$ cat config.mk
export PLATFORM = asap7
export DESIGN_NAME = lcd_char_writer_flat
export DESIGN_NICKNAME = d
export VERILOG_FILES = /design/src/rtl/lcd_char_writer_if.sv /design/src/rtl/lcd_char_writer.sv /design/src/flat_wrapper.sv
export SDC_FILE = /design/constraint.sdc
export NUM_CORES = 1
export LEC_CHECK = 0
export ABC_AREA = 1
export BUFFER_PORTS_ARGS = -buffer_cell BUFx4_ASAP7_75t_R
export CAP_MARGIN = 20
export CORE_UTILIZATION = 38
export CORNER = BC
export DETAILED_ROUTE_END_ITERATION = 10
export PLACE_DENSITY = 0.53
export RECOVER_POWER = 100
export SLEW_MARGIN = 10
export SYNTH_ARGS = -nofsm -noshare
export SYNTH_HDL_FRONTEND = slang
export SYNTH_SLANG_ARGS = --single-unit
$ cat constraint.sdc
# times in ps, capacitances in fF
create_clock -name iCLK -period 620 [get_ports iCLK]
set_input_delay 124 -clock iCLK [delete_from_list [all_inputs] [get_ports iCLK]]
set_output_delay 124 -clock iCLK [all_outputs]
set_load 1 [all_outputs]
$ cat src/rtl/lcd_char_writer_if.sv
// Request channel into lcd_char_writer: character writes (valid/ready) plus the clear request.
// The master drives the request fields; the slave (lcd_char_writer) returns oREADY.
interface lcd_char_writer_if;
    logic [7:0] iCHAR;
    logic       iROW;
    logic [3:0] iCOL;
    logic       iVALID;
    logic       oREADY;
    logic       iCLEAR;

    modport master (output iCHAR, output iROW, output iCOL, output iVALID, output iCLEAR, input oREADY);
    modport slave  (input iCHAR, input iROW, input iCOL, input iVALID, input iCLEAR, output oREADY);
endinterface

$ cat src/rtl/lcd_char_writer.sv
// HD44780 16x2 character writer: power-up wait, init sequence, then timed (row, col, char) and clear writes.
// Optional macro LCD_CURSOR_SKIP_EN: track the LCD cursor and skip the set-address write when it already matches.
module lcd_char_writer #(
    parameter int PWRUP_WAIT_CYC = 750000,
    parameter int EN_PULSE_CYC   = 16,
    parameter int CMD_WAIT_CYC   = 2000,
    parameter int CLR_WAIT_CYC   = 82000
) (
    input  logic                iCLK,
    input  logic                iRST,
    lcd_char_writer_if.slave    req,
    output logic                oINIT_DONE,
    output logic [7:0]          LCD_DATA,
    output logic                LCD_RS,
    output logic                LCD_RW,
    output logic                LCD_EN
);

    localparam int MAX_AB  = (PWRUP_WAIT_CYC > CLR_WAIT_CYC) ? PWRUP_WAIT_CYC : CLR_WAIT_CYC;
    localparam int MAX_CD  = (EN_PULSE_CYC > CMD_WAIT_CYC) ? EN_PULSE_CYC : CMD_WAIT_CYC;
    localparam int MAX_CYC = (MAX_AB > MAX_CD) ? MAX_AB : MAX_CD;
    localparam int CNT_W   = $clog2(MAX_CYC + 1);

    localparam logic [CNT_W-1:0] PWRUP_LAST = CNT_W'(PWRUP_WAIT_CYC - 1);
    localparam logic [CNT_W-1:0] EN_LAST    = CNT_W'(EN_PULSE_CYC - 1);
    localparam logic [CNT_W-1:0] CMD_LAST   = CNT_W'(CMD_WAIT_CYC - 1);
    localparam logic [CNT_W-1:0] CLR_LAST   = CNT_W'(CLR_WAIT_CYC - 1);
    localparam logic [CNT_W-1:0] CNT_ONE    = CNT_W'(1);

    typedef enum logic [2:0] {
        ST_PWRUP, ST_INIT, ST_IDLE, ST_CLR, ST_SETADDR, ST_WRCHAR
    } state_t;

    typedef enum logic [1:0] {
        PH_SETUP, PH_EN, PH_WAIT
    } phase_t;

    function automatic logic [7:0] init_cmd(input logic [2:0] idx);
        logic [7:0] cmd;
        case (idx)
            3'd0:    cmd = 8'h38;
            3'd1:    cmd = 8'h38;
            3'd2:    cmd = 8'h0C;
            3'd3:    cmd = 8'h01;
            3'd4:    cmd = 8'h06;
            default: cmd = 8'h00;
        endcase
        return cmd;
    endfunction

    state_t             state_q, state_d;
    phase_t             phase_q, phase_d;
    logic [CNT_W-1:0]   cnt_q, cnt_d;
    logic [2:0]         init_idx_q, init_idx_d;
    logic [7:0]         char_q, char_d;
    logic [7:0]         data_q, data_d;
    logic               rs_q, rs_d;
    logic               en_q, en_d;
    logic               init_done_q, init_done_d;
`ifdef LCD_CURSOR_SKIP_EN
    logic               row_q, row_d;
    logic [3:0]         col_q, col_d;
    logic               cur_row_q, cur_row_d;
    logic [3:0]         cur_col_q, cur_col_d;
    logic               cur_vld_q, cur_vld_d;
`endif

    logic               in_write;
    logic [CNT_W-1:0]   wait_last;
    logic               w_done;

    // Bus-write status: the clear command needs the long post-strobe wait.
    always_comb begin
        in_write  = (state_q inside {ST_INIT, ST_CLR, ST_SETADDR, ST_WRCHAR});
        wait_last = (!rs_q && (data_q == 8'h01)) ? CLR_LAST : CMD_LAST;
        w_done    = in_write && (phase_q == PH_WAIT) && (cnt_q == wait_last);
    end

    // Next-state logic: bus-write phase sequencer, then the request-level state machine.
    always_comb begin
        state_d     = state_q;
        phase_d     = phase_q;
        cnt_d       = cnt_q;
        init_idx_d  = init_idx_q;
        char_d      = char_q;
        data_d      = data_q;
        rs_d        = rs_q;
        init_done_d = init_done_q;
`ifdef LCD_CURSOR_SKIP_EN
        row_d       = row_q;
        col_d       = col_q;
        cur_row_d   = cur_row_q;
        cur_col_d   = cur_col_q;
        cur_vld_d   = cur_vld_q;
`endif

        if (in_write) begin
            case (phase_q)
                PH_SETUP: begin
                    phase_d = PH_EN;
                    cnt_d   = '0;
                end
                PH_EN: begin
                    if (cnt_q == EN_LAST) begin
                        phase_d = PH_WAIT;
                        cnt_d   = '0;
                    end else begin
                        cnt_d = cnt_q + CNT_ONE;
                    end
                end
                PH_WAIT: begin
                    if (w_done) begin
                        phase_d = PH_SETUP;
                        cnt_d   = '0;
                    end else begin
                        cnt_d = cnt_q + CNT_ONE;
                    end
                end
                default: begin
                    phase_d = PH_SETUP;
                    cnt_d   = '0;
                end
            endcase
        end else begin
            phase_d = PH_SETUP;
        end

        case (state_q)
            ST_PWRUP: begin
                if (cnt_q == PWRUP_LAST) begin
                    state_d    = ST_INIT;
                    init_idx_d = 3'd0;
                    data_d     = init_cmd(3'd0);
                    rs_d       = 1'b0;
                    cnt_d      = '0;
                end else begin
                    cnt_d = cnt_q + CNT_ONE;
                end
            end
            ST_INIT: begin
                if (w_done) begin
                    if (init_idx_q == 3'd4) begin
                        state_d     = ST_IDLE;
                        init_done_d = 1'b1;
                    end else begin
                        init_idx_d = init_idx_q + 3'd1;
                        data_d     = init_cmd(init_idx_q + 3'd1);
                    end
                end else begin
                    state_d = ST_INIT;
                end
            end
            ST_IDLE: begin
                // Clear wins over a simultaneous character request; the character stays pending upstream.
                if (req.iCLEAR) begin
                    state_d = ST_CLR;
                    data_d  = 8'h01;
                    rs_d    = 1'b0;
                    cnt_d   = '0;
`ifdef LCD_CURSOR_SKIP_EN
                    cur_row_d = 1'b0;
                    cur_col_d = 4'd0;
                    cur_vld_d = 1'b1;
`endif
                end else if (req.iVALID) begin
                    char_d = req.iCHAR;
                    cnt_d  = '0;
`ifdef LCD_CURSOR_SKIP_EN
                    row_d  = req.iROW;
                    col_d  = req.iCOL;
                    if (cur_vld_q && (cur_row_q == req.iROW) && (cur_col_q == req.iCOL)) begin
                        state_d = ST_WRCHAR;
                        data_d  = req.iCHAR;
                        rs_d    = 1'b1;
                    end else begin
                        state_d = ST_SETADDR;
                        data_d  = {1'b1, req.iROW, 2'b00, req.iCOL};
                        rs_d    = 1'b0;
                    end
`else
                    state_d = ST_SETADDR;
                    data_d  = {1'b1, req.iROW, 2'b00, req.iCOL};
                    rs_d    = 1'b0;
`endif
                end else begin
                    state_d = ST_IDLE;
                end
            end
            ST_CLR: begin
                if (w_done) begin
                    state_d = ST_IDLE;
                end else begin
                    state_d = ST_CLR;
                end
            end
            ST_SETADDR: begin
                if (w_done) begin
                    state_d = ST_WRCHAR;
                    data_d  = char_q;
                    rs_d    = 1'b1;
                end else begin
                    state_d = ST_SETADDR;
                end
            end
            ST_WRCHAR: begin
                if (w_done) begin
                    state_d = ST_IDLE;
`ifdef LCD_CURSOR_SKIP_EN
                    // Past column 15 the controller address leaves the visible line, so stop trusting it.
                    cur_row_d = row_q;
                    if (col_q == 4'd15) begin
                        cur_vld_d = 1'b0;
                    end else begin
                        cur_col_d = col_q + 4'd1;
                        cur_vld_d = 1'b1;
                    end
`endif
                end else begin
                    state_d = ST_WRCHAR;
                end
            end
            default: begin
                state_d = ST_PWRUP;
                cnt_d   = '0;
            end
        endcase

        en_d = (phase_d == PH_EN);
    end

    // State and bus registers with synchronous reset.
    always_ff @(posedge iCLK) begin
        if (iRST) begin
            state_q     <= ST_PWRUP;
            phase_q     <= PH_SETUP;
            cnt_q       <= '0;
            init_idx_q  <= 3'd0;
            char_q      <= 8'h00;
            data_q      <= 8'h00;
            rs_q        <= 1'b0;
            en_q        <= 1'b0;
            init_done_q <= 1'b0;
`ifdef LCD_CURSOR_SKIP_EN
            row_q       <= 1'b0;
            col_q       <= 4'd0;
            cur_row_q   <= 1'b0;
            cur_col_q   <= 4'd0;
            cur_vld_q   <= 1'b0;
`endif
        end else begin
            state_q     <= state_d;
            phase_q     <= phase_d;
            cnt_q       <= cnt_d;
            init_idx_q  <= init_idx_d;
            char_q      <= char_d;
            data_q      <= data_d;
            rs_q        <= rs_d;
            en_q        <= en_d;
            init_done_q <= init_done_d;
`ifdef LCD_CURSOR_SKIP_EN
            row_q       <= row_d;
            col_q       <= col_d;
            cur_row_q   <= cur_row_d;
            cur_col_q   <= cur_col_d;
            cur_vld_q   <= cur_vld_d;
`endif
        end
    end

    assign req.oREADY = (state_q == ST_IDLE) && !req.iCLEAR;
    assign oINIT_DONE = init_done_q;
    assign LCD_DATA   = data_q;
    assign LCD_RS     = rs_q;
    assign LCD_RW     = 1'b0;
    assign LCD_EN     = en_q;

endmodule

$ cat src/flat_wrapper.sv
// flat-port wrapper written by rule: the top's interface ports become plain ports
module lcd_char_writer_flat 
#(
    parameter int PWRUP_WAIT_CYC = 750000,
    parameter int EN_PULSE_CYC   = 16,
    parameter int CMD_WAIT_CYC   = 2000,
    parameter int CLR_WAIT_CYC   = 82000
)
  (iCLK, iRST, oINIT_DONE, LCD_DATA, LCD_RS, LCD_RW, LCD_EN, req_iCHAR, req_iROW, req_iCOL, req_iVALID, req_iCLEAR, req_oREADY);
  lcd_char_writer_if req_i ();
  input  logic iCLK;
  input  logic iRST;
  output logic oINIT_DONE;
  output logic [7:0] LCD_DATA;
  output logic LCD_RS;
  output logic LCD_RW;
  output logic LCD_EN;
  input wire logic [$bits(req_i.iCHAR)-1:0] req_iCHAR;
  input wire logic [$bits(req_i.iROW)-1:0] req_iROW;
  input wire logic [$bits(req_i.iCOL)-1:0] req_iCOL;
  input wire logic [$bits(req_i.iVALID)-1:0] req_iVALID;
  input wire logic [$bits(req_i.iCLEAR)-1:0] req_iCLEAR;
  output wire logic [$bits(req_i.oREADY)-1:0] req_oREADY;
  assign req_i.iCHAR = req_iCHAR;
  assign req_i.iROW = req_iROW;
  assign req_i.iCOL = req_iCOL;
  assign req_i.iVALID = req_iVALID;
  assign req_i.iCLEAR = req_iCLEAR;
  assign req_oREADY = req_i.oREADY;
  lcd_char_writer #(.PWRUP_WAIT_CYC(PWRUP_WAIT_CYC), .EN_PULSE_CYC(EN_PULSE_CYC), .CMD_WAIT_CYC(CMD_WAIT_CYC), .CLR_WAIT_CYC(CLR_WAIT_CYC)) u_core (.iCLK(iCLK), .iRST(iRST), .req(req_i), .oINIT_DONE(oINIT_DONE), .LCD_DATA(LCD_DATA), .LCD_RS(LCD_RS), .LCD_RW(LCD_RW), .LCD_EN(LCD_EN));
endmodule
$ cat asap7_excerpts/config.mk
# From asap7/config.mk (excerpt)
# A value set with ?= is a default, which the design's own settings replace.
export DONT_USE_CELLS          = *x1p*_ASAP7* *xp*_ASAP7*
export DONT_USE_CELLS          += SDF* ICG*
export IO_PLACER_H             ?= M4
export IO_PLACER_V             ?= M5
export MIN_ROUTING_LAYER       ?= M2
export MIN_CLK_ROUTING_LAYER   ?= M4
export MAX_ROUTING_LAYER       ?= M7
$ cat asap7_excerpts/tech.lef
# From asap7/lef/asap7_tech_1x_201209.lef (excerpt)
LAYER M1
  TYPE ROUTING ;
  DIRECTION VERTICAL ;
  PITCH 0.036 ;
  WIDTH 0.018 ;
END M1
LAYER M2
  TYPE ROUTING ;
  DIRECTION HORIZONTAL ;
  WIDTH 0.018 ;
  PITCH 0.045 0.036 ;
END M2
LAYER M3
  TYPE ROUTING ;
  DIRECTION VERTICAL ;
  PITCH 0.036 ;
  WIDTH 0.018 ;
END M3
LAYER M4
  TYPE ROUTING ;
  DIRECTION HORIZONTAL ;
  PITCH 0.048 ;
  WIDTH 0.024 ;
END M4
LAYER M5
  TYPE ROUTING ;
  DIRECTION VERTICAL ;
  PITCH 0.048 ;
  WIDTH 0.024 ;
END M5
LAYER M6
  TYPE ROUTING ;
  DIRECTION HORIZONTAL ;
  PITCH 0.064 ;
  WIDTH 0.032 ;
END M6
LAYER M7
  TYPE ROUTING ;
  DIRECTION VERTICAL ;
  PITCH 0.064 ;
  WIDTH 0.032 ;
  TYPE ROUTING ;
  DIRECTION VERTICAL ;
END M7
# From asap7/lef/asap7sc7p5t_28_R_1x_220121a.lef (excerpt)
SITE asap7sc7p5t
  CLASS CORE ;
  SIZE 0.054 BY 0.270 ;
END asap7sc7p5t
$ cat asap7_excerpts/setRC.tcl
# From asap7/setRC.tcl (excerpt)
# kohm/um and fF/um, for estimates until the routed wires are extracted.
set_layer_rc -layer M2 -resistance 4.62311E-02 -capacitance 1.84542E-01
set_layer_rc -layer M3 -resistance 3.63251E-02 -capacitance 1.53955E-01
set_layer_rc -layer M4 -resistance 2.03083E-02 -capacitance 1.89434E-01
set_layer_rc -layer M5 -resistance 1.93005E-02 -capacitance 1.71593E-01
set_layer_rc -layer M6 -resistance 1.18619E-02 -capacitance 1.76146E-01
set_layer_rc -layer M7 -resistance 1.25311E-02 -capacitance 1.47030E-01
set_wire_rc -signal -resistance 3.23151E-02 -capacitance 1.73323E-01
set_wire_rc -clock -resistance 5.13971E-02 -capacitance 1.44549E-01
$ cat asap7_excerpts/cells.lib
/* Excerpt of the cell library that the flow read, with its values unchanged. Cells: for some kinds
   of gate, the type with the most instances after synthesis of run 1. Some cells of the worst setup
   path after layout of run 1 are included. Delay tables are given for some arcs of that path, cut
   to the rows and columns near its slews and loads. Units and nominal conditions, the same in each
   file, are given once. Everything else is left out. */
/* asap7/lib/NLDM/asap7sc7p5t_AO_RVT_FF_nldm_211120.lib.gz */
library (asap7sc7p5t_AO_RVT_FF_nldm_211120) {
  delay_model : table_lookup;
  capacitive_load_unit (1,ff);
  leakage_power_unit : "1pW";
  time_unit : "1ps";
  voltage_unit : "1V";
  nom_temperature : 0;
  nom_voltage : 0.77;
  operating_conditions (PVT_0P77V_0C) {
    process : 1;
    temperature : 0;
    voltage : 0.77;
  }
  cell (AOI21x1_ASAP7_75t_R) {
    area : 0.11664;
    leakage_power () {
      value : 80.7926;
    }
    pin (Y) {
      direction : output;
      function : "(!A1 * !B) + (!A2 * !B)";
    }
    pin (A1) {
      direction : input;
      capacitance : 1.23979;
      rise_capacitance : 1.22328;
      fall_capacitance : 1.23979;
    }
    pin (A2) {
      direction : input;
      capacitance : 1.08977;
      rise_capacitance : 1.08884;
      fall_capacitance : 1.08977;
    }
    pin (B) {
      direction : input;
      capacitance : 1.24162;
      rise_capacitance : 1.24162;
      fall_capacitance : 1.23913;
    }
  }
}
/* asap7/lib/NLDM/asap7sc7p5t_INVBUF_RVT_FF_nldm_220122.lib.gz */
library (asap7sc7p5t_INVBUF_RVT_FF_nldm_211120) {
  lu_table_template (delay_template_7x7_x1) {
    variable_1 : input_net_transition;
    variable_2 : total_output_net_capacitance;
  }
  cell (BUFx4_ASAP7_75t_R) {
    area : 0.10206;
    pin (Y) {
      direction : output;
      function : "A";
      timing () {
        related_pin : "A";
        timing_sense : positive_unate;
        timing_type : combinational;
        cell_fall (delay_template_7x7_x1) {
          index_1 ("10, 20");
          index_2 ("2.88, 5.76, 11.52");
          values ( \
            "20.4529, 23.065, 27.3391", \
            "23.9217, 26.5185, 30.7907" \
          );
        }
      }
    }
    pin (A) {
      direction : input;
      capacitance : 0.581966;
      rise_capacitance : 0.581966;
      fall_capacitance : 0.581489;
    }
  }
  cell (INVx1_ASAP7_75t_R) {
    area : 0.04374;
    leakage_power () {
      value : 32.6162;
    }
    pin (Y) {
      direction : output;
      function : "!A";
    }
    pin (A) {
      direction : input;
      capacitance : 0.683716;
      rise_capacitance : 0.683678;
      fall_capacitance : 0.683716;
    }
  }
}
/* asap7/lib/NLDM/asap7sc7p5t_SIMPLE_RVT_FF_nldm_211120.lib.gz */
library (asap7sc7p5t_SIMPLE_RVT_FF_nldm_250407) {
  lu_table_template (delay_template_7x7) {
    variable_1 : input_net_transition;
    variable_2 : total_output_net_capacitance;
  }
  cell (AND2x2_ASAP7_75t_R) {
    area : 0.08748;
    pin (Y) {
      direction : output;
      function : "(A * B)";
      timing () {
        related_pin : "A";
        timing_sense : positive_unate;
        timing_type : combinational;
        cell_fall (delay_template_7x7) {
          index_1 ("40, 80");
          index_2 ("2.88, 5.76");
          values ( \
            "27.4386, 31.3662", \
            "35.0937, 39.1746" \
          );
        }
      }
    }
    pin (A) {
      direction : input;
      capacitance : 0.565527;
      rise_capacitance : 0.565527;
      fall_capacitance : 0.554236;
    }
    pin (B) {
      direction : input;
      capacitance : 0.577011;
      rise_capacitance : 0.576139;
      fall_capacitance : 0.577011;
    }
  }
  cell (NAND2x1_ASAP7_75t_R) {
    area : 0.08748;
    cell_leakage_power : 73.0228;
    leakage_power () {
      value : 73.0228;
    }
    pin (Y) {
      direction : output;
      function : "(!A) + (!B)";
      timing () {
        related_pin : "A";
        timing_sense : negative_unate;
        timing_type : combinational;
        cell_rise (delay_template_7x7) {
          index_1 ("20, 40, 80");
          index_2 ("5.76, 11.52, 23.04");
          values ( \
            "26.4519, 41.6977, 72.0438", \
            "33.49, 48.736, 79.0879", \
            "44.9163, 62.784, 93.2773" \
          );
        }
      }
    }
    pin (A) {
      direction : input;
      capacitance : 1.07898;
      rise_capacitance : 1.07898;
      fall_capacitance : 1.04531;
    }
    pin (B) {
      direction : input;
      capacitance : 1.08055;
      rise_capacitance : 1.07894;
      fall_capacitance : 1.08055;
    }
  }
  cell (NOR2x1_ASAP7_75t_R) {
    area : 0.08748;
    cell_leakage_power : 45.8729;
    leakage_power () {
      value : 45.8729;
    }
    pin (Y) {
      direction : output;
      function : "(!A * !B)";
    }
    pin (A) {
      direction : input;
      capacitance : 1.08944;
      rise_capacitance : 1.05275;
      fall_capacitance : 1.08944;
    }
    pin (B) {
      direction : input;
      capacitance : 1.10419;
      rise_capacitance : 1.10419;
      fall_capacitance : 1.10223;
    }
  }
}
/* asap7/lib/NLDM/asap7sc7p5t_SEQ_RVT_FF_nldm_220123.lib */
library (asap7sc7p5t_SEQ_RVT_FF_nldm_220123) {
  lu_table_template (delay_template_7x7) {
    variable_1 : input_net_transition;
    variable_2 : total_output_net_capacitance;
  }
  cell (DFFHQNx1_ASAP7_75t_R) {
    area : 0.2916;
    leakage_power () {
      value : 150.698;
    }
    pin (QN) {
      direction : output;
      function : "IQN";
      timing () {
        related_pin : "CLK";
        timing_sense : non_unate;
        timing_type : rising_edge;
        cell_fall (delay_template_7x7) {
          index_1 ("20, 40");
          index_2 ("2.88, 5.76");
          values ( \
            "45.8049, 54.6668", \
            "49.7248, 58.5865" \
          );
        }
      }
    }
    pin (CLK) {
      direction : input;
      capacitance : 0.52201;
      rise_capacitance : 0.517449;
      fall_capacitance : 0.52201;
    }
    pin (D) {
      direction : input;
      capacitance : 0.62135;
      rise_capacitance : 0.62135;
      fall_capacitance : 0.619256;
    }
    ff (IQN,IQNN) {
      clocked_on : "CLK";
      next_state : "!D";
    }
  }
}
; ---- Word level (Yosys, flattened, before mapping)
; Index checks and enable logic that the tools add are counted.
[classes]
add_sub_neg = 2
eq_ne = 23
muxes = 39
bitwise = 1
n_reduce_logical = 21
[ops]
columns = cell, count
row1 = $mux W20, 6
row2 = $pmux W20 S3, 1
row3 = $mux W8, 6
row4 = $pmux W20 S2, 1
row5 = $pmux W8 S4, 1
row6 = $mux W3, 9
row7 = $pmux W6 S4, 1
row8 = $add A20 B1 Y20 const B, 1
row9 = $eq A20 B20 Y1, 1
row10 = $eq A20 B20 Y1 const B, 1
row11 = $eq A20 B4 Y1 const B, 1
row12 = $pmux W3 S6, 1
row13 = $mux W17, 1
row14 = $eq A3 B2 Y1 const B, 4
row15 = $eq A3 B3 Y1 const B, 4
row16 = $eq A8 B1 Y1 const B, 1
row17 = $reduce_and A4 Y1, 2
row18 = $reduce_bool A4 Y1, 2
row19 = $eq A3 B1 Y1 const B, 2
row20 = $logic_not A3 Y1, 2
row21 = $mux W1, 6
row22 = $mux W2, 3
row23 = $ne A2 B1 Y1 const B, 3
row24 = $ne A3 B3 Y1 const B, 2
row25 = 18 further kinds, 24
[totals]
regBits = 47
inputBits = 17
output_inout_bits = 13
elab_cells = 95

; ---- Logic depth before layout (Yosys ltp)
; Gate-level depths: netlist of run 1.
[depth]
ltp_word = 11
mapped_depth = 13
depth_no_buf = 13

; ---- Worst setup path after synthesis of run 1
; OpenSTA, ideal clock, no wires.
[synth_timing]
path_kind = input to output
start = input port req_iCLEAR
end = output port req_oREADY
t_arrival_ps = 162.8
required_ps = 496.0
slack_ps = 333.2
path_stages = 2
path_buffers = 0
path_cell_list = INVx1 AND2x2
[synth_between]
elab_chain_len = 2
[synth_lines]
columns = element, line
row1 = "start, declared", flat_wrapper.sv:22  ; input wire logic [$bits(req_i.iCLEAR)-1:0] req_iCLEAR;
row2 = $logic_not A1 Y1, lcd_char_writer.sv:270  ; assign req.oREADY = (state_q == ST_IDLE) && !req.iCLEAR;
row3 = $logic_and A1 B1 Y1, lcd_char_writer.sv:270
row4 = "end, declared", flat_wrapper.sv:23  ; output wire logic [$bits(req_i.oREADY)-1:0] req_oREADY;
; Every way passes these cells.

; ---- Worst setup path after layout of run 1
[layout_timing]
start = register u_core.state_q[0]
end = output port req_oREADY
[layout_between]
elab_chain_len = 2
[layout_lines]
columns = element, line
row1 = "start, declared", lcd_char_writer.sv:51  ; state_t state_q, state_d;
row2 = "start signal, assigned", lcd_char_writer.sv:251  ; state_q <= state_d;
row3 = $eq A3 B2 Y1, lcd_char_writer.sv:270
row4 = $logic_and A1 B1 Y1, lcd_char_writer.sv:270
; Every way passes these cells.

; ---- The excerpt's cells in the synthesized netlist of run 1
[synth_cells_by_type]
columns = cell, count, total_area_um2
row1 = NAND2x1, 64, 5.599
row2 = INVx1, 54, 2.362
row3 = DFFHQNx1, 46, 13.414
row4 = AOI21x1, 35, 4.082
row5 = NOR2x1, 32, 2.799
row6 = AND2x2, 15, 1.312
row7 = other types (29), 162, 19.202
row8 = all cells, 408, 48.770

; ---- Cell delays on the worst setup path of the routed design of run 1
; With extracted wires. A load is pins plus wire; the timer also models wire resistance, so a delay can differ from the table's value at that load.
[layout_launch]
path_kind = register to output
launch_clock_arrival_ps = 44.5
[layout_arcs]
columns = cell, arc, edges, input_wire_delay_ps, in_slew_ps, load_fF, arc_delay_ps, t_out_ps
row1 = DFFHQNx1, CLK to QN, rise to fall, 0.0, 21.2, 4.85, 51.6, 96.1
row2 = NAND2x1, A to Y, fall to rise, 1.0, 36.4, 8.46, 39.0, 136.1
row3 = NOR2x1, B to Y, rise to fall, 0.7, 59.9, 6.23, 33.8, 170.6
row4 = AND2x2, A to Y, fall to fall, 0.5, 47.5, 3.01, 29.0, 200.1
row5 = BUFx4, A to Y, fall to fall, 0.3, 12.3, 1.15, 19.7, 220.1
[layout_capture]
t_arrival_ps = 220.2
required_ps = 496.0
slack_ps = 275.8

==> metrics list, run 1 <==
* Initial core utilization: roughly two fifths
- Global-route wire length before repair: between 1 and 1.5 mm
- The run finished with clean final reports.
* Slew of the pin with the lowest slew margin: 186 ps
- Period Utilization, post-route: approximately 56%
- From synthesis to final layout, the design area changed by 8.79%.
* Multi-input combinational cell area: ~30 um2
- In this run the worst hold path is classified as flop to flop.
- Of the post-synthesis cell area, the dominant cell type holds 27.5%.
- Entering global routing, the biggest net connects 21 pins.
- Dominant cell by count in the synthesized netlist: NAND2x1_ASAP7_75t_R
- The first detailed-routing pass took 3 iterations.
- Crit-path max cell delay: about 52 ps
- The number of clock buffers added by TritonCTS is 5.
* Via count: between 3000 and 4000
* Count of input and output buffers: 28
- Power, Total: 220 uW
- Overall global routing resource usage: under 10%
- The count of pins over their slew limit is 0.
* Global placement routability congestion: 0.536
- Post-detailed-route count of antenna-violating nets: 0
- Most numerous cell types in the synthesized netlist: NAND2x1_ASAP7_75t_R (64), INVx1_ASAP7_75t_R (54), DFFHQNx1_ASAP7_75t_R (46)
* Sequential area share after synthesis: 27.5%
- Number of hold violations in the final report: 0
- Warnings, synthesis: 1
* Reg clk slew, reported paths: 21 ps
- Post-CTS timing repair inserted 0 buffers for setup.
- The slowest stage of the critical path is the DFFHQNx1_ASAP7_75t_R cell.
- The setup path with the least slack is of type flop to primary output.
- The tree is rooted in a BUFx4_ASAP7_75t_R.
* Arrival time reported for the critical path endpoint: 220 ps
- Number of distinct library cell variants in the gate-level netlist after synthesis: 35
* Seq. cell area: ~13 um2
* Maximum buffer depth of the clock tree: 2
- Maximum level of the CTS H-tree: 2
* Via count of the first global-routing pass: between 3000 and 4000
* Number of filler cells placed in the layout: ~680
* Worst setup SP type: flop
- Cell breakdown of the critical path: NAND2x1 -> NOR2x1 -> AND2x2 -> BUFx4
* Post-layout net count: 440
* Avg Vias per Cell: 6.27
- Detailed placement finished with a half-perimeter wire length of around 700 um.
- Die extent in x: between 10 and 15 um
* Maximum vdd ir drop: 3.73 mV
- Type of element capturing the critical path: primary output
* Maximum net fanout on the critical path: 9
- Required time reported for the critical path endpoint: between 400 and 500 ps
- The final layout contains routed wiring with a total length of around 930 um.
* Cell area after synthesis: 48.8 um2
* Syn nets: ~430
- The die covers between 150 and 200 um2.
- Fraction of layout cells with a size suffix above 1: around a quarter
- Top area cells in the synthesized netlist: DFFHQNx1_ASAP7_75t_R (28%), NAND2x1_ASAP7_75t_R (11%), AOI21x1_ASAP7_75t_R (8.4%)
- Average cell area after synthesis: about 0.12 um2
- TritonCTS built the clock tree.
- Grt ovf: 0
- Summed over all cells, the static leakage comes to between 0.03 and 0.04 uW.
* DRC errors left: 0
- Hold repair after CTS inserted 0 buffers.
- Crit path time final: approximately 340 ps
- For this run, the top clock speed supported by timing is between 2000 and 3000 MHz.
* Unrepaired setup endpoints after global routing: false
- After synthesis the netlist holds a flip-flop and latch count of between 40 and 50.
* Gate count after technology mapping: around 400
- The clock reaches the later pin of the worst-skew pair after 45 ps.
- Fraction of registers with async set or reset after synthesis: 0%
* Number of top-level pins: 30
- For the final routed database, the setup TNS stands at 0 ps.
- The core region is approximately 120 um2.
* Pwr per Cell Area: ~4100 nW/um2
* Final-report setup violation count: 0
- The largest total area in the synthesized netlist belongs to DFFHQNx1_ASAP7_75t_R.
- The repair_antennas step left the layout with diodes totalling 0.
- Num Clock Sinks: 46
* Detailed router's first-iteration violation count: 54
* Skew final: about 2.5 ps
* Routed wire per std cell: 1.83 um
- # rows: 41
- Most frequently used flop master after synthesis: DFFHQNx1_ASAP7_75t_R
* Number of instances resized during post-cts repair: 0
* Die span in y: 13.3 um
* Worst-case headroom to the max-slew limit: 41.9%
* Max Cap Viol: 0
[registers in the layout, indices dropped and copies added, names as in the netlist]
| name | count |
|---|---|
| u_core.LCD_RS | 1 |
| u_core.LCD_EN | 1 |
| u_core.oINIT_DONE | 1 |
| u_core.cnt_q | 20 |
| u_core.LCD_DATA | 8 |
| u_core.char_q | 8 |
| u_core.state_q | 3 |
| u_core.phase_q | 1 |
| u_core.init_idx_q | 3 |
[layer usage]
metal / global-route usage [%] / share of wire, % / wire (um) / up-vias
M1: - / - / - / 1343
M2: 16.3 / 46 / 422 / 1703
M3: 12.3 / 46 / 429 / 101
M4: 1.43 / 4.5 / 42 / 27
M5: 2.53 / 3.2 / 30 / 0
M6: 0 / 0 / 0 / 0
M7: 0 / 0 / 0 / -
[worst paths after layout]
check	start	to	slack (ps)	cells after the start
setup / recovery	u_core.state_q[0]	req_oREADY	276	4
hold reg to reg	u_core.oINIT_DONE	u_core.oINIT_DONE	47	2
hold / removal	u_core.oINIT_DONE	u_core.oINIT_DONE	47	2
setup reg to reg	u_core.state_q[0]	u_core.LCD_DATA[0]	280	8
[cells by family after synthesis]
logic type / share of synthesized area [%]
and+or+nand+nor: 36.4
DFF: 27.5
AOI/OAI and AO/OA: 21.6
xor gates and xnor gates: 4.93
other: 0.0897
buffers and inverters: 9.42
[through the flow]
stage / std cells / hold WS, ps / worst slack [ps] / cell area (um2) / util (%)
6_report: 506 / 46.5 / 276 / 53.1 / 42.5
5_1_grt: 506 / 47.8 / 267 / 53.1 / 42.5
4_1_cts: 506 / 46.7 / 285 / 53.6 / 42.9
3_5_place_dp: 498 / 46.4 / 251 / 52.3 / 41.8
3_3_place_gp: 498 / 46.1 / 256 / 52.3 / 41.8
2_1_floorplan: 408 / 47.2 / 333 / 48.8 / -
[layout make-up]
type                       count  share of cell area, %
sequential                    46                   25.3
clock buffer                   8                   2.45
multi-input combinational    280                   57.1
timing repair buffer          28                   5.39
inverter                      61                   5.19
tap                           82                   4.51
tie                            1                 0.0824
[where the power goes]
part / total [uW] / leakage, uW / internal, uW / switching (uW)
logic: 11.2 / 0.0260 / 5.30 / 5.88
clock network: 96.0 / 0.00115 / 55.5 / 40.5
registers: 113 / 0.00758 / 112 / 0.758
[worst max-delay path: cells and delay by family, from the launching register on]
kind / cells / cell delay (ps)
flops: 1 / 52
buf+inv: 1 / 20
simple gates: 3 / 102
[cells in the final DEF, fill, tap and decap left out]
cell type and instances:
OR2x2_ASAP7_75t_R 1, AO221x1_ASAP7_75t_R 2, BUFx4_ASAP7_75t_R 33, NAND3x1_ASAP7_75t_R 15, AO22x1_ASAP7_75t_R 1, OR3x1_ASAP7_75t_R 1
OR4x1_ASAP7_75t_R 4, AND2x2_ASAP7_75t_R 15, NAND3x2_ASAP7_75t_R 2, AND4x1_ASAP7_75t_R 4, INVx3_ASAP7_75t_R 2, OAI21x1_ASAP7_75t_R 20
DFFHQNx1_ASAP7_75t_R 46, NOR3x1_ASAP7_75t_R 4, INVx1_ASAP7_75t_R 57, NAND2x1_ASAP7_75t_R 67, NOR2x1_ASAP7_75t_R 34, OR5x1_ASAP7_75t_R 5
AO32x1_ASAP7_75t_R 1, OR3x4_ASAP7_75t_R 1, NAND2x2_ASAP7_75t_R 1, OA211x2_ASAP7_75t_R 6, INVx2_ASAP7_75t_R 2, TIELOx1_ASAP7_75t_R 1
BUFx24_ASAP7_75t_R 1, NOR2x2_ASAP7_75t_R 4, XOR2x2_ASAP7_75t_R 15, AOI21x1_ASAP7_75t_R 35, BUFx12_ASAP7_75t_R 1, AND3x1_ASAP7_75t_R 13
AOI211x1_ASAP7_75t_R 1, OA21x2_ASAP7_75t_R 18, BUFx4f_ASAP7_75t_R 1, AO21x1_ASAP7_75t_R 10
No activity file was read; power rests on OpenSTA's default activity.
==> inputs of run 2 (changes only) <==
--- a/config.mk
+++ b/config.mk
@@ -5,13 +5,13 @@
 export SDC_FILE = /design/constraint.sdc
 export NUM_CORES = 1
 export LEC_CHECK = 0
-export ABC_AREA = 1
+export ABC_AREA = 0
 export BUFFER_PORTS_ARGS = -buffer_cell BUFx4_ASAP7_75t_R
 export CAP_MARGIN = 20
 export CORE_UTILIZATION = 38
 export CORNER = BC
 export DETAILED_ROUTE_END_ITERATION = 10
-export PLACE_DENSITY = 0.53
+export PLACE_DENSITY = 0.55
 export RECOVER_POWER = 100
 export SLEW_MARGIN = 10
 export SYNTH_ARGS = -nofsm -noshare
==> constraint.sdc (replaced) <==
# times in ps, capacitances in fF
create_clock -name iCLK -period 307 [get_ports iCLK]
set_input_delay 61.4 -clock iCLK [delete_from_list [all_inputs] [get_ports iCLK]]
set_output_delay 61.4 -clock iCLK [all_outputs]
set_load 1 [all_outputs]
==> run 2 against run 1 <==
Sequential share of layout area is 1.5 points higher. Critical path type is now flop to flop. Largest power group unchanged. Non-clock buffer count is 11 higher. Count of clock-buffer cells in the layout stayed put. Wire length is 2.2% higher. Total power is 98% higher. Final cell count is 6.9% lower. Via count is 8.2% higher. Synthesized area is 6.8% lower. Critical endpoint is now u_core.LCD_DATA[4]. Critical path depth is 2 higher. Sequential power is 100% higher. Clock skew is 0.85 ps higher. Synthesized cell count is 7.6% lower.
==> metrics list, run 2 <==
- The number of flip-flops under the largest register name came to 20 (unchanged).
- The flip-flop and latch count after synthesis came to 46 (unchanged).
- The arrival time of data at the critical path endpoint was 308 ps (was 220 ps).
* Count of input and output buffers: 28 (unchanged)
- The final cell area excluding filler cells is 50.1 um2 (was 53.1 um2).
* Maximum achievable frequency: between 3000 and 4000 MHz
- The post-route non-filler standard cell count was 471 (was 506).
- Worst setup SP type: flop (unchanged)
* Global placement routability congestion: 0.559 (was 0.536)
- The total power draw is 436 uW (was 220 uW).
- The insertion delay of the later-clocked pin in the worst-skew pair is 45 ps (about the same).
- The final-layout fill cell count came to 613 (was 675).
* Maximum vdd ir drop: 5.10 mV (was 3.73 mV)
- Overall global routing resource usage: 7.13% (was 6.63%)
- Worst Hold Launch: iRST (was u_core.oINIT_DONE)
* Average cell area after synthesis: 0.121 um2 (was 0.120 um2)
- The maximum count of clock buffers along a single path came to 2 (unchanged).
- Number of slew-limit violations in the final report: 0 (unchanged)
* Syn nets: 394 (was 425)
- The critical path capture point type is a flop (was primary output).
- Number of hold violations in the final report: 0 (unchanged)
- Number of inserted diodes: 0 (unchanged)
- The number of vias per cell came to 7.29 (was 6.27).
- Area of the core: 118 um2 (was 125 um2)
- Master of the slowest instance on the critical path: DFFHQNx1_ASAP7_75t_R (unchanged)
- The pre-CTS setup slack is 40.7 ps (was 251 ps).
* Grt ovf: 0 (unchanged)
- The master cell of the clock root buffer was BUFx4_ASAP7_75t_R (unchanged).
- In the finished design, the share of the clock period the worst path needs comes to about nine tenths.
- The terminus of the critical flop-to-flop path is u_core.LCD_DATA[4] (was u_core.LCD_DATA[0]).
* Detailed Place HPWL: 702 um (was 703 um)
- Portion of synthesized cell area occupied by the leading cell type: 29.5% (was 27.5%)
- The overall die width came to 12.9 um (was 13.3 um).
- The detailed-route via count is 3435 (was 3174).
- The count of unique library cells instantiated by Yosys was 31 (was 35).
* TritonCTS clock tree: done (unchanged)
- The number of rows in the core area came to 40 (was 41).
- Total length of routed wires: 945 um (was 925 um)
* Reg clk slew, reported paths: 20 ps (was 21 ps)
- Via count of the first global-routing pass: 3145 (was 3069)
- Run status: finished, final reports clean (unchanged).
* Biggest register: u_core.cnt_q (unchanged)
- The number of hold-repair buffers added at the cts stage came to 0 (unchanged).
- Cell area after placement: 48.9 um2 (was 52.3 um2)
* Crit-path max cell delay: 53 ps (was 52 ps)
* Worst-case headroom to the max-slew limit: 76.8% (was 41.9%)
- Minimum setup slack among reg-to-reg paths: 31 ps (was 280 ps)
- Endpoint of the worst hold path: u_core.LCD_RS (was u_core.oINIT_DONE)
* Top area cells in the synthesized netlist: DFFHQNx1_ASAP7_75t_R (30%), OA211x2_ASAP7_75t_R (9.2%), NAND2x1_ASAP7_75t_R (7.7%) (was DFFHQNx1_ASAP7_75t_R (28%), NAND2x1_ASAP7_75t_R (11%), AOI21x1_ASAP7_75t_R (8.4%))
* Global-route wire length before repair: 1.54 mm (was 1.50 mm)
- The number of violations reported at the end of detailed-routing iteration 0 came to 82 (was 54).
- The depth of the worst register-to-register path was 6 (was 8).
- The number of clock buffers inserted by TritonCTS is 5 (unchanged).
- The area added between synthesis and finish came to 10.3% (was 8.79%).
- DRC errors left: 0 (unchanged)
- The startpoint of the lowest-slack register-to-register path is u_core.cnt_q[1] (was u_core.state_q[0]).
- The most frequently used cell type in the post-synthesis netlist was DFFHQNx1_ASAP7_75t_R (was NAND2x1_ASAP7_75t_R).
* Required time reported for the critical path endpoint: 340 ps (was 496 ps)
* Gate count after technology mapping: 377 (was 408)
- The ratio of cells with drive above 1 in the final layout came to 30.7% (was 24.3%).
* Routed wire per std cell: 2.01 um (was 1.83 um)
- Crit path time final: 276 ps
- Warnings, synthesis: 1 (unchanged)
- The placed cell count is 463 (was 498).
- The cell accounting for the most synthesized area was DFFHQNx1_ASAP7_75t_R (unchanged).
- The most numerous cell type found on the critical path is OA21x2_ASAP7_75t_R.
- Most frequent cells in the layout: DFFHQNx1_ASAP7_75t_R (46), NAND2x1_ASAP7_75t_R (40), INVx1_ASAP7_75t_R (39), OA211x2_ASAP7_75t_R (36), BUFx4_ASAP7_75t_R (33) (was NAND2x1_ASAP7_75t_R (67), INVx1_ASAP7_75t_R (57), DFFHQNx1_ASAP7_75t_R (46), AOI21x1_ASAP7_75t_R (35), NOR2x1_ASAP7_75t_R (34)).
- The H-tree depth reported by CTS was 2 (unchanged).
* Initial core utilization: 38.6% (was 39.0%)
- The leakage component of the power is 0.0335 uW (was 0.0347 uW).
- Critical path class: flop to flop (was flop to primary output)
- The cell depth of the worst min-delay path came to 2 (unchanged).
- Die Footprint: 167 um2 (was 178 um2)
- Cell breakdown of the critical path: OR4x1 -> OR5x1 -> OA21x2 -> OA21x2 -> AO21x1 -> AOI211x1 (was NAND2x1 -> NOR2x1 -> AND2x2 -> BUFx4).
- The post-layout net count came to 407 (was 440).
- The clock skew after layout was 3.32 ps (was 2.47 ps).
- Pwr per Cell Area: 8700 nW/um2 (was 4140 nW/um2)
- The async set or reset register ratio after synthesis is 0% (unchanged).
- The number of clock sinks seen by CTS came to 46 (unchanged).
* Post-CTS Repair Setup Buffers: 0 (unchanged)
- Detailed-router iteration count before antenna repair: 3 (unchanged)
* Number of top-level pins: 30 (unchanged)
* Post-detailed-route count of antenna-violating nets: 0 (unchanged)
- Die span in y: 12.9 um (was 13.3 um)
- The largest net degree at the start of global routing came to 23 (was 21).
* Maximum net fanout on the critical path: 9 (unchanged)
* Most numerous cell types in the synthesized netlist: DFFHQNx1_ASAP7_75t_R (46), NAND2x1_ASAP7_75t_R (40), INVx1_ASAP7_75t_R (39) (was NAND2x1_ASAP7_75t_R (64), INVx1_ASAP7_75t_R (54), DFFHQNx1_ASAP7_75t_R (46))
- Commonest non-fill, non-tap cell in the layout: DFFHQNx1_ASAP7_75t_R (was NAND2x1_ASAP7_75t_R)
* Unrepaired setup endpoints after global routing: false (unchanged)
- Post-route setup slack: 31.4 ps (was 276 ps)
- The summed instance area of the synthesized netlist came to 45.4 um2 (was 48.8 um2).
- The most used flip-flop cell after synthesis was DFFHQNx1_ASAP7_75t_R (unchanged).
- Max Cap Viol: 0 (unchanged)
- The class of the tightest hold or removal check is input port to flop (was flop to flop).
- Final-report setup violation count: 0 (unchanged)
- The transition at the pin with the smallest max-transition slack came to 74.3 ps (was 186 ps).
- Number of instances resized during post-cts repair: 0 (unchanged)
- The part of the Yosys area used for sequential elements is 29.5% (was 27.5%).
- The final-layout setup total negative slack came to 0 ps (unchanged).
==> run 2: critical path: cells and delay by family, from the launching register on <==
family / cells / cell delay, ps
simple gates: 2 / 94
flops: 1 / 53
compound gates: 4 / 112
==> run 2: layer usage <==
layer	vias to the layer above	global-route usage, %	wire (um)
M2	1891	17.2	420
M7	-	0	0
M3	140	14.0	455
M1	1381	-	-
M6	0	0	0
M5	0	1.44	18
M4	23	2.07	51
==> run 2: area by class of cell <==
class,instances,area [um2],share of cell area [%]
tie,1,0.0437,0.0873
timing repair buffer,39,3.81,7.59
tap,80,2.33,4.65
sequential,46,13.4,26.8
clock buffer,8,1.30,2.59
multi-input combinational,258,27.5,54.9
inverter,39,1.71,3.40
==> run 2: power by group <==
part	internal [uW]	total, uW	switching (uW)
Clock	112	191	79.2
Combinational	9.50	17.4	7.91
Sequential	225	227	1.93
Total	347	436	89.0
==> run 2: kinds of logic (layout without fill, tap and decap cells) <==
family / count (synthesis) / in the layout / synth area share (%)
buffers and inverters: 72 / 86 / 9.76
DFF: 46 / 46 / 29.5
AOI/OAI and AO/OA: 109 / 109 / 29.8
other: 1 / 1 / 0.0963
xor gates and xnor gates: 3 / 3 / 1.06
and+or+nand+nor: 146 / 146 / 29.7
==> run 2: worst max-delay path by stage <==
stage	from	end	cells past startpoint	slack [ps]
after floorplan	u_core.cnt_q[1]	u_core.LCD_DATA[0]	8	49
after global placement	u_core.cnt_q[1]	u_core.LCD_DATA[2]	6	43
after detailed placement	u_core.cnt_q[1]	u_core.LCD_DATA[1]	6	41
after CTS	u_core.cnt_q[1]	u_core.LCD_DATA[1]	6	36
after global routing	u_core.cnt_q[1]	u_core.LCD_DATA[7]	6	23
final	u_core.cnt_q[1]	u_core.LCD_DATA[4]	6	31
==> run 2: stage by stage <==
step | utilization (%) | hold WS, ps
global route | 42.5 | 34.3
finish | 42.5 | 35.4
global placement | 41.5 | 36.9
floorplan | - | 35.3
CTS | 42.6 | 34.5
detailed placement | 41.5 | 37.3
